## src/rtl/reg_bus_pkg.sv

```systemverilog
// Shared encodings and default widths for the register-bus controllers.
package reg_bus_pkg;

  localparam int ADDR_W_DEF = 16;
  localparam int DATA_W_DEF = 16;
  localparam int BE_W       = 2;
  localparam int STROBE_DEF = 2;

  typedef enum logic [2:0] {
    IDLE   = 3'd0,
    SETUP  = 3'd1,
    STROBE = 3'd2,
    HOLD   = 3'd3,
    DONE   = 3'd4
  } state_e;

  typedef enum logic {
    GRANT_A = 1'b0,
    GRANT_B = 1'b1
  } grant_e;

endpackage

```

## src/rtl/reg_bus_arbiter_if.sv

```systemverilog
// Requester ports A/B plus the register-bus side of the arbiter.
interface reg_bus_arbiter_if
  import reg_bus_pkg::*;
#(
  parameter int ADDR_WIDTH = ADDR_W_DEF,
  parameter int DATA_WIDTH = DATA_W_DEF
);
  logic                  a_req, a_wr, a_ack;
  logic [BE_W-1:0]       a_be;
  logic [ADDR_WIDTH-1:0] a_addr;
  logic [DATA_WIDTH-1:0] a_wdata, a_rdata;

  logic                  b_req, b_wr, b_ack;
  logic [BE_W-1:0]       b_be;
  logic [ADDR_WIDTH-1:0] b_addr;
  logic [DATA_WIDTH-1:0] b_wdata, b_rdata;

  logic                  bus_en, bus_rd, bus_wr, bus_doe, busy;
  logic [BE_W-1:0]       bus_be;
  logic [ADDR_WIDTH-1:0] bus_addr;
  logic [DATA_WIDTH-1:0] bus_dout, bus_din;

  // Arbiter view.
  modport master (
    input  a_req, a_wr, a_be, a_addr, a_wdata,
    input  b_req, b_wr, b_be, b_addr, b_wdata,
    input  bus_din,
    output a_ack, a_rdata, b_ack, b_rdata,
    output bus_en, bus_rd, bus_wr, bus_be, bus_addr, bus_dout, bus_doe, busy
  );

  // Requesters and register block view.
  modport slave (
    output a_req, a_wr, a_be, a_addr, a_wdata,
    output b_req, b_wr, b_be, b_addr, b_wdata,
    output bus_din,
    input  a_ack, a_rdata, b_ack, b_rdata,
    input  bus_en, bus_rd, bus_wr, bus_be, bus_addr, bus_dout, bus_doe, busy
  );
endinterface

```

## src/rtl/rr_arbiter2.sv

```systemverilog
// Two-input round-robin picker; last_grant only advances when a grant is taken.
module rr_arbiter2
  import reg_bus_pkg::*;
(
  input  logic   clk,
  input  logic   reset,
  input  logic   en,
  input  logic   req_a,
  input  logic   req_b,
  output logic   gnt_vld,
  output grant_e gnt
);
  grant_e last;

  // On a tie the port not served last wins; otherwise the sole requester.
  always_comb begin
    gnt_vld = req_a | req_b;
    gnt     = GRANT_A;
    if (req_a && req_b) gnt = (last == GRANT_A) ? GRANT_B : GRANT_A;
    else if (req_b)     gnt = GRANT_B;
  end

  // Remember who was served; resets to B so A wins the first tie.
  always_ff @(posedge clk) begin
    if (!reset)              last <= GRANT_B;
    else if (en && gnt_vld)  last <= gnt;
  end
endmodule

```

## src/rtl/reg_bus_arbiter.sv

```systemverilog
// Shares the control-register bus between host (A) and engine (B); each grant
// runs SETUP -> STROBE x N -> HOLD -> DONE with fully registered outputs.
module reg_bus_arbiter
  import reg_bus_pkg::*;
#(
  parameter int ADDR_WIDTH    = ADDR_W_DEF,
  parameter int DATA_WIDTH    = DATA_W_DEF,
  parameter int STROBE_CYCLES = STROBE_DEF
) (
  input logic               clk,
  input logic               reset,
  reg_bus_arbiter_if.master bif
);
  localparam int CNT_W = $clog2(STROBE_CYCLES + 1);

  generate
    if (STROBE_CYCLES < 1 || STROBE_CYCLES > 15) begin : g_bad_strobe
      $error("reg_bus_arbiter: STROBE_CYCLES must be 1..15");
    end
  endgenerate

  typedef struct packed {
    logic                  wr;
    logic [BE_W-1:0]       be;
    logic [ADDR_WIDTH-1:0] addr;
    logic [DATA_WIDTH-1:0] wdata;
  } req_t;

  state_e          state, nxt;
  logic [CNT_W-1:0] cnt, cnt_d;
  grant_e          gnt_q, gnt_d;
  req_t            cur, cur_d;
  logic            arb_en, arb_vld, cap;
  grant_e          arb_gnt;
  logic            en_d, doe_d;

  assign arb_en = (state == IDLE);

  rr_arbiter2 u_arb (
    .clk     (clk),
    .reset   (reset),
    .en      (arb_en),
    .req_a   (bif.a_req),
    .req_b   (bif.b_req),
    .gnt_vld (arb_vld),
    .gnt     (arb_gnt)
  );

  // Next state, strobe counter and latched request fields.
  always_comb begin
    nxt   = state;
    cnt_d = cnt;
    gnt_d = gnt_q;
    cur_d = cur;
    unique case (state)
      IDLE: if (arb_vld) begin
        gnt_d = arb_gnt;
        cur_d = (arb_gnt == GRANT_A) ?
                req_t'{wr: bif.a_wr, be: bif.a_be, addr: bif.a_addr, wdata: bif.a_wdata} :
                req_t'{wr: bif.b_wr, be: bif.b_be, addr: bif.b_addr, wdata: bif.b_wdata};
        nxt   = SETUP;
      end
      SETUP: begin
        cnt_d = CNT_W'(STROBE_CYCLES);
        nxt   = STROBE;
      end
      STROBE: begin
        cnt_d = cnt - CNT_W'(1);
        if (cnt == CNT_W'(1)) nxt = HOLD;
      end
      HOLD:    nxt = DONE;
      DONE:    nxt = IDLE;
      default: nxt = IDLE;
    endcase
  end

  // Bus drive for the coming cycle is derived from the next state so the
  // outputs themselves are flops; write data stays up through HOLD.
  assign en_d  = (nxt == SETUP) || (nxt == STROBE) || (nxt == HOLD);
  assign doe_d = en_d && cur_d.wr;
  // Read data is sampled on the final strobe cycle.
  assign cap   = (state == STROBE) && (cnt == CNT_W'(1)) && !cur.wr;

  // State, datapath and registered outputs.
  always_ff @(posedge clk) begin
    if (!reset) begin
      state        <= IDLE;
      cnt          <= '0;
      gnt_q        <= GRANT_B;
      cur          <= '0;
      bif.bus_en   <= 1'b0;
      bif.bus_rd   <= 1'b0;
      bif.bus_wr   <= 1'b0;
      bif.bus_doe  <= 1'b0;
      bif.bus_be   <= '0;
      bif.bus_addr <= '0;
      bif.bus_dout <= '0;
      bif.busy     <= 1'b0;
      bif.a_ack    <= 1'b0;
      bif.b_ack    <= 1'b0;
      bif.a_rdata  <= '0;
      bif.b_rdata  <= '0;
    end else begin
      state        <= nxt;
      cnt          <= cnt_d;
      gnt_q        <= gnt_d;
      cur          <= cur_d;
      bif.bus_en   <= en_d;
      bif.bus_rd   <= (nxt == STROBE) && !cur_d.wr;
      bif.bus_wr   <= (nxt == STROBE) && cur_d.wr;
      bif.bus_doe  <= doe_d;
      bif.bus_be   <= en_d  ? cur_d.be    : '0;
      bif.bus_addr <= en_d  ? cur_d.addr  : '0;
      bif.bus_dout <= doe_d ? cur_d.wdata : '0;
      bif.busy     <= (nxt != IDLE);
      bif.a_ack    <= (nxt == DONE) && (gnt_d == GRANT_A);
      bif.b_ack    <= (nxt == DONE) && (gnt_d == GRANT_B);
      if (cap && gnt_q == GRANT_A) bif.a_rdata <= bif.bus_din;
      if (cap && gnt_q == GRANT_B) bif.b_rdata <= bif.bus_din;
    end
  end
endmodule
```

## src/flat_wrapper.sv

```systemverilog
// flat-port wrapper written by rule: the top's interface ports become plain ports
module reg_bus_arbiter_flat import reg_bus_pkg::*;
#(
  parameter int ADDR_WIDTH    = ADDR_W_DEF,
  parameter int DATA_WIDTH    = DATA_W_DEF,
  parameter int STROBE_CYCLES = STROBE_DEF
)
  (clk, reset, bif_a_req, bif_a_wr, bif_a_be, bif_a_addr, bif_a_wdata, bif_b_req, bif_b_wr, bif_b_be, bif_b_addr, bif_b_wdata, bif_bus_din, bif_a_ack, bif_a_rdata, bif_b_ack, bif_b_rdata, bif_bus_en, bif_bus_rd, bif_bus_wr, bif_bus_be, bif_bus_addr, bif_bus_dout, bif_bus_doe, bif_busy);
  reg_bus_arbiter_if #(.ADDR_WIDTH(ADDR_WIDTH), .DATA_WIDTH(DATA_WIDTH)) bif_i ();
  input logic clk;
  input logic reset;
  input wire logic [$bits(bif_i.a_req)-1:0] bif_a_req;
  input wire logic [$bits(bif_i.a_wr)-1:0] bif_a_wr;
  input wire logic [$bits(bif_i.a_be)-1:0] bif_a_be;
  input wire logic [$bits(bif_i.a_addr)-1:0] bif_a_addr;
  input wire logic [$bits(bif_i.a_wdata)-1:0] bif_a_wdata;
  input wire logic [$bits(bif_i.b_req)-1:0] bif_b_req;
  input wire logic [$bits(bif_i.b_wr)-1:0] bif_b_wr;
  input wire logic [$bits(bif_i.b_be)-1:0] bif_b_be;
  input wire logic [$bits(bif_i.b_addr)-1:0] bif_b_addr;
  input wire logic [$bits(bif_i.b_wdata)-1:0] bif_b_wdata;
  input wire logic [$bits(bif_i.bus_din)-1:0] bif_bus_din;
  output wire logic [$bits(bif_i.a_ack)-1:0] bif_a_ack;
  output wire logic [$bits(bif_i.a_rdata)-1:0] bif_a_rdata;
  output wire logic [$bits(bif_i.b_ack)-1:0] bif_b_ack;
  output wire logic [$bits(bif_i.b_rdata)-1:0] bif_b_rdata;
  output wire logic [$bits(bif_i.bus_en)-1:0] bif_bus_en;
  output wire logic [$bits(bif_i.bus_rd)-1:0] bif_bus_rd;
  output wire logic [$bits(bif_i.bus_wr)-1:0] bif_bus_wr;
  output wire logic [$bits(bif_i.bus_be)-1:0] bif_bus_be;
  output wire logic [$bits(bif_i.bus_addr)-1:0] bif_bus_addr;
  output wire logic [$bits(bif_i.bus_dout)-1:0] bif_bus_dout;
  output wire logic [$bits(bif_i.bus_doe)-1:0] bif_bus_doe;
  output wire logic [$bits(bif_i.busy)-1:0] bif_busy;
  assign bif_i.a_req = bif_a_req;
  assign bif_i.a_wr = bif_a_wr;
  assign bif_i.a_be = bif_a_be;
  assign bif_i.a_addr = bif_a_addr;
  assign bif_i.a_wdata = bif_a_wdata;
  assign bif_i.b_req = bif_b_req;
  assign bif_i.b_wr = bif_b_wr;
  assign bif_i.b_be = bif_b_be;
  assign bif_i.b_addr = bif_b_addr;
  assign bif_i.b_wdata = bif_b_wdata;
  assign bif_i.bus_din = bif_bus_din;
  assign bif_a_ack = bif_i.a_ack;
  assign bif_a_rdata = bif_i.a_rdata;
  assign bif_b_ack = bif_i.b_ack;
  assign bif_b_rdata = bif_i.b_rdata;
  assign bif_bus_en = bif_i.bus_en;
  assign bif_bus_rd = bif_i.bus_rd;
  assign bif_bus_wr = bif_i.bus_wr;
  assign bif_bus_be = bif_i.bus_be;
  assign bif_bus_addr = bif_i.bus_addr;
  assign bif_bus_dout = bif_i.bus_dout;
  assign bif_bus_doe = bif_i.bus_doe;
  assign bif_busy = bif_i.busy;
  reg_bus_arbiter #(.ADDR_WIDTH(ADDR_WIDTH), .DATA_WIDTH(DATA_WIDTH), .STROBE_CYCLES(STROBE_CYCLES)) u_core (.clk(clk), .reset(reset), .bif(bif_i));
endmodule
```

## config.mk

```make
export PLATFORM = asap7
export DESIGN_NAME = reg_bus_arbiter_flat
export DESIGN_NICKNAME = d
export VERILOG_FILES = /design/src/rtl/reg_bus_pkg.sv /design/src/rtl/reg_bus_arbiter_if.sv /design/src/rtl/rr_arbiter2.sv /design/src/rtl/reg_bus_arbiter.sv /design/src/flat_wrapper.sv
export SDC_FILE = /design/constraint.sdc
export NUM_CORES = 1
export LEC_CHECK = 0
export BUFFER_PORTS_ARGS = -buffer_cell BUFx4_ASAP7_75t_R
export CAP_MARGIN = 20
export CORE_AREA = 0.5 0.5 14.8 15
export CORNER = TC
export CTS_BUF_LIST = BUFx16f_ASAP7_75t_R
export DETAILED_ROUTE_END_ITERATION = 7
export DIE_AREA = 0 0 15.3 15.5
export GPL_TIMING_DRIVEN = 0
export PLACE_DENSITY = 0.66
export SLEW_MARGIN = 20
export SYNTH_ARGS = -nofsm -noshare
export SYNTH_HDL_FRONTEND = slang
export SYNTH_SLANG_ARGS = --single-unit
```

## constraint.sdc

```tcl
# times in ps, capacitances in fF
create_clock -name clk -period 220 [get_ports clk]
set_input_delay 22 -clock clk [delete_from_list [all_inputs] [get_ports clk]]
set_output_delay 22 -clock clk [all_outputs]
set_load 5 [all_outputs]
```

# Yosys cells after proc, flatten, opt, wreduce, memory -nomap -nowiden
# Index checks and enable logic that the tools add are counted.
[totals]
regBits = 115
input_bits = 90
output_inout_bits = 73
elab_cells = 64
[op_classes]
add_sub_neg = 1
eq_ne = 8
muxes = 12
bitwise_logic = 3
reduce_logical = 20
[op_table]
columns = ["operator", "count"]
rows = [
  ["$mux W35", 3],
  ["$eq A3 B2 Y1 const B", 4],
  ["$pmux W3 S4", 1],
  ["$logic_and A1 B1 Y1", 11],
  ["$eq A3 B1 Y1 const B", 2],
  ["$mux W3", 2],
  ["$mux W1", 5],
  ["$pmux W2 S2", 1],
  ["$reduce_and A2 Y1", 2],
  ["$eq A3 B3 Y1 const B", 1],
  ["$logic_not A3 Y1", 1],
  ["$reduce_bool A3 Y1", 1],
  ["$eq A2 B1 Y1 const B", 1],
  ["$logic_not A1 Y1", 2],
  ["$logic_or A1 B1 Y1", 2],
  ["$not A1 Y1", 2],
  ["$reduce_bool A2 Y1", 1],
  ["$sub A2 B1 Y2 const B", 1],
  ["$or A1 B1 Y1", 1],
]

# Longest topological paths before layout
[depth]
word_depth = 8
ltp_mapped = 7

# Hierarchy
# A second synthesis with hierarchy kept.
[unflattened]
cells_unflattened = 587
area_unflattened_um2 = 72.754
[by_module_without_submodules]
columns = ["module", "instances", "cells_each", "area_per_inst_um2"]
rows = [
  ["reg_bus_arbiter", 1, 579, 71.850],
  ["rr_arbiter2", 1, 8, 0.904],
]

# Least setup slack after synthesis
# Ideal clock, no wire load.
[synth_timing]
path_type = "reg2reg"
startpoint = "reg u_core.state[1]"
endpoint = "reg, netlist name u_core.bif.b_rdata[10]"
setup_time_ps = 20.1
arrival_time_ps = 221.6
required_ps = 199.9
path_slack_ps = -21.7
path_stages_with_launch = 7
cell_sequence = "DFFHQNx1 -> BUFx6f -> OR2x2 -> OR4x2 -> BUFx6f -> NAND2x1 -> OA211x2"
[synth_via]
elab_chain_cells = 4
[synth_rtl]
columns = ["item", "line", "source"]
rows = [
  ["from (decl)", "reg_bus_arbiter.sv:29", "state_e state, nxt;"],
  ["from (signal assigned)", "reg_bus_arbiter.sv:104", "state <= nxt;"],
  ["$eq A3 B2 Y1", "reg_bus_arbiter.sv:82", "assign cap = (state == STROBE) && (cnt == CNT_W'(1)) && !cur.wr;"],
  ["$logic_and A1 B1 Y1 (2 in series)", "reg_bus_arbiter.sv:82", ""],
  ["$logic_and A1 B1 Y1", "reg_bus_arbiter.sv:119", "if (cap && gnt_q == GRANT_B) bif.b_rdata <= bif.bus_din;"],
]
# No other way between the ends.
# A chain may end at the register's enable or synchronous reset.

# Worst setup path in the final report
[layout_timing]
startpoint = "reg u_core.state[1]"
endpoint = "reg, netlist name u_core.bif.a_rdata[2]"
[layout_via]
elab_chain_cells = 4
[layout_rtl]
columns = ["item", "line", "source"]
rows = [
  ["$eq A3 B2 Y1", "reg_bus_arbiter.sv:82", ""],
  ["$logic_and A1 B1 Y1 (2 in series)", "reg_bus_arbiter.sv:82", ""],
  ["$logic_and A1 B1 Y1", "reg_bus_arbiter.sv:118", "if (cap && gnt_q == GRANT_A) bif.a_rdata <= bif.bus_din;"],
]
# No other way between the ends.

==> flow_metrics.py <==
metrics = {
    "run_status": {
        "status": "finished with violations",
        "violations": "setup timing",
    },
    "grt": {
        "overflow": 0,
        "grt_pass1_wl_um": 3070,
        "grtUsageTotal_pct": 10.3,
        "grt_max_degree": 17,
        "grt_pass1_vias": 6339,
    },
    "timing": {
        "final-hold-violation-count": 0,
        "slew_violations": 0,
        "min_period_over_period_pct": 113,
        "slew_headroom_pct": 81.3,
        "period_needed_ps": 248,
        "worst_pin_slew_ps": 59.8,
        "finalSetupViolations": 90,
        "fin_ws_ps": -28.1,
        "fmax_mhz": 4030,
        "fin_worst_skew_ps": 5.69,
        "rsz0062_at_grt": "yes",
        "setup_tns_ps": -1765,
    },
    "routing": {
        "drt-initial-drc-count": 179,
        "drc": 0,
        "wl_m4_um": 175,
        "drtPass1Iterations": 4,
        "wl_m2_um": 746,
        "wl_m3_um": 963,
        "routedWlPerCell_um": 2.06,
        "via_per_inst": 6.87,
        "routed_wl_um": 1970,
        "via_count": 6562,
        "final_antenna_net_count": 0,
    },
    "critical_path": {
        "r2r_end": "u_core.bif.a_rdata[2]",
        "crit_path_end": "u_core.bif.a_rdata[2]",
        "path_cells": "BUFx6f > OR2x2 > OR4x2 > BUFx6f > NAND2x1 > OA211x2",
        "slowest_delay_ps": 60,
        "critPathSlowestCell": "OR4x2",
        "crit_type": "reg -> reg",
        "end_kind": "flip-flop",
        "crit_path_start": "u_core.state[1]",
        "rr_startpoint": "u_core.state[1]",
        "critPathArrivalTime_ps": 291,
        "r2r_cells": 6,
        "crit_top_cell": "BUFx6f",
        "required_ps": 263,
        "cp_max_fo": 7,
        "start_kind": "flip-flop",
        "ff2ff_setup_slack_ps": -28,
    },
    "yosys": {
        "async_flop_share_pct": 0,
        "synth_top_cells_by_area": "DFFHQNx1, OA211x2, INVx1",
        "yosysSeqAreaShare_pct": 41.9,
        "synth-seq-cells": 115,
        "syn_nets": 699,
        "synth_xor_xnor_area_share_pct": 0,
        "yosys_warnings": 1,
        "synth_cells": 609,
        "yosysTopAreaCell": "DFFHQNx1",
        "syn_avg_cell_area_sq_um": 0.131,
        "synth_fa_ha_area_share_pct": 0,
        "synth-main-ff-cell": "DFFHQNx1",
        "synth_compound_area_share_pct": 35.5,
        "ys_types": 27,
        "synth_comb_area_leader": "compound AO/OA/AOI/OAI gates",
        "synth_top_area_share_pct": 41.9,
        "synth-simple-area-share_pct": 10.2,
        "syn-cell-area_sq_um": 80.0,
    },
    "cells_and_area": {
        "register_area_sq_um": 33.5,
        "finalInstanceArea_sq_um": 113,
        "fin_nets": 927,
        "multi_input_area_sq_um": 37.2,
        "diodes": 0,
        "layout-drive-gt1-share_pct": 57.8,
        "fillers": 1050,
        "area_growth_syn_to_layout_pct": 41.1,
    },
    "die": {
        "io_pins": 163,
        "rows": 53,
        "die_h_um": 15.5,
        "start_util_pct": 39.2,
        "core_area_sq_um": 204,
        "die_w_um": 15.3,
        "dieArea_sq_um": 237,
    },
    "placement": {
        "dpl_cell_area_sq_um": 100,
        "place_hpwl_um": 1440,
        "io_buffer_count": 162,
        "gp_congestion": 0.546,
    },
    "clocking": {
        "clock-sinks": 115,
        "cts_buffer_depth": 2,
        "worstSkewPairLatency_ps": 59,
        "htreeDepth": 4,
        "cts_root_buffer": "BUFx16f",
        "cts_tree": "built",
        "clk_pin_slew_worst_paths_ps": 10,
        "cts_buffers": 17,
    },
    "job": {
        "drv_cap": 0,
    },
    "pwr": {
        "p_leak_nw": 118,
        "ir_drop_mv": 8.90,
        "p_per_area_mw_per_mm2": 19700,
    },
    "hold_path": {
        "min_path_type": "in -> reg",
    },
}
-- power breakdown --
group / internal [mW] / switching (mW)
logic: 0.286 / 0.268
clock network: 0.603 / 0.308
registers: 0.730 / 0.0255
total: 1.62 / 0.601
-- per-stage QoR --
stage / std cells / hold slack, ps / total power [mW] / setup slack [ps] / utilization [%]
floorplan: 609 / 30.3 / 1.13 / -19.7 / -
finish: 955 / 4.55 / 2.22 / -28.1 / 55.4
detailed placement: 877 / 57.1 / 1.27 / -35.8 / 49.2
CTS: 950 / 2.49 / 2.21 / -31.1 / 54.7
global route: 955 / 1.02 / 2.27 / -34.8 / 55.4
global placement: 877 / 56.8 / 1.26 / -34.2 / 49.2
-- sequential cells by signal (all words and copies together), names as in the netlist --
name	count
u_core.bif.a_rdata	16
u_core.bif.bus_addr	16
u_core.bif.b_ack	1
u_core.u_arb.last	1
u_core.bif.b_rdata	16
u_core.bif.busy	1
u_core.bif.bus_dout	16
u_core.bif.bus_wr	1
u_core.cnt	2
u_core.state	3
u_core.bif.a_ack	1
u_core.bif.bus_en	1
u_core.cur	35
u_core.bif.bus_rd	1
u_core.bif.bus_be	2
u_core.gnt_q	1
u_core.bif.bus_doe	1
-- synthesized netlist by cell type, types with 4 or more instances --
library cell	instances
DFFHQNx1	115
AO32x1	16
OA21x2	4
OA211x2	123
NAND2x1	35
INVx1	117
AOI21x1	34
BUFx2	39
AO21x1	33
AND2x2	35
BUFx6f	9
BUFx3	7
AO211x2	19
-- cells in the final DEF, fill, tap and decap left out, drive strengths merged --
cell type	instances
AO211	19
INV	129
OA21	4
OR2	3
OR3	1
AOI21	34
AO21	33
OR4	3
AND2	36
NAND3	1
OA211	123
OA22	1
AO32	16
OAI21	3
DFFHQN	115
BUF	283
NAND2	36
AND3	5
AND4	1
NOR2	3
-- area by class of cell --
class                   count  area share [%]
multi-input cells         322            32.9
flip-flops and latches    115            29.7
repair buffers            210            18.9
clock buffers              19            5.40
plain buffers              54            5.10
inverters                 117            4.53
well taps                 106            2.74
clock inverters            12           0.684
-- repair_timing --
item                       4_1_cts  5_1_grt
resized for setup               30       15
hold endpoints to repair        16        0
cloned                          10        1
pin swaps                       56       13
setup buffers                   17        4
hold buffers                    16        0
setup endpoints to repair      107      107
-- how the worst min path moves through the flow --
stage                         start                      to  slack (ps)  depth (start not counted)
detailed placement   bif_a_wdata[7]           u_core.cur[7]          57                          3
global route         bif_bus_din[7]   u_core.bif.a_rdata[7]           1                          2
global placement    bif_a_wdata[13]          u_core.cur[13]          57                          3
finish              bif_bus_din[12]  u_core.bif.a_rdata[12]           5                          2
CTS                 bif_bus_din[12]  u_core.bif.a_rdata[12]           2                          2
floorplan           bif_a_wdata[10]          u_core.cur[10]          30                          2
-- critical path, delay by kind of cell (launching register included) --
kind / cells / cell delay [ps]
compound gates: 1 / 28
buf+inv: 2 / 53
flops: 1 / 51
simple gates: 3 / 97
-- routing by layer --
layer	track usage (%)	share of wire, %
M2	23.1	38
M3	20.5	49
M4	3.20	8.9
M5	3.72	4.3
M6	0	0
M7	0	0
-- cells by family after synthesis --
logic type      after synthesis
buf+inv                     172
simple gates                 89
flops                       115
compound gates              233
Note: power is estimated with default switching activity, not from simulation.
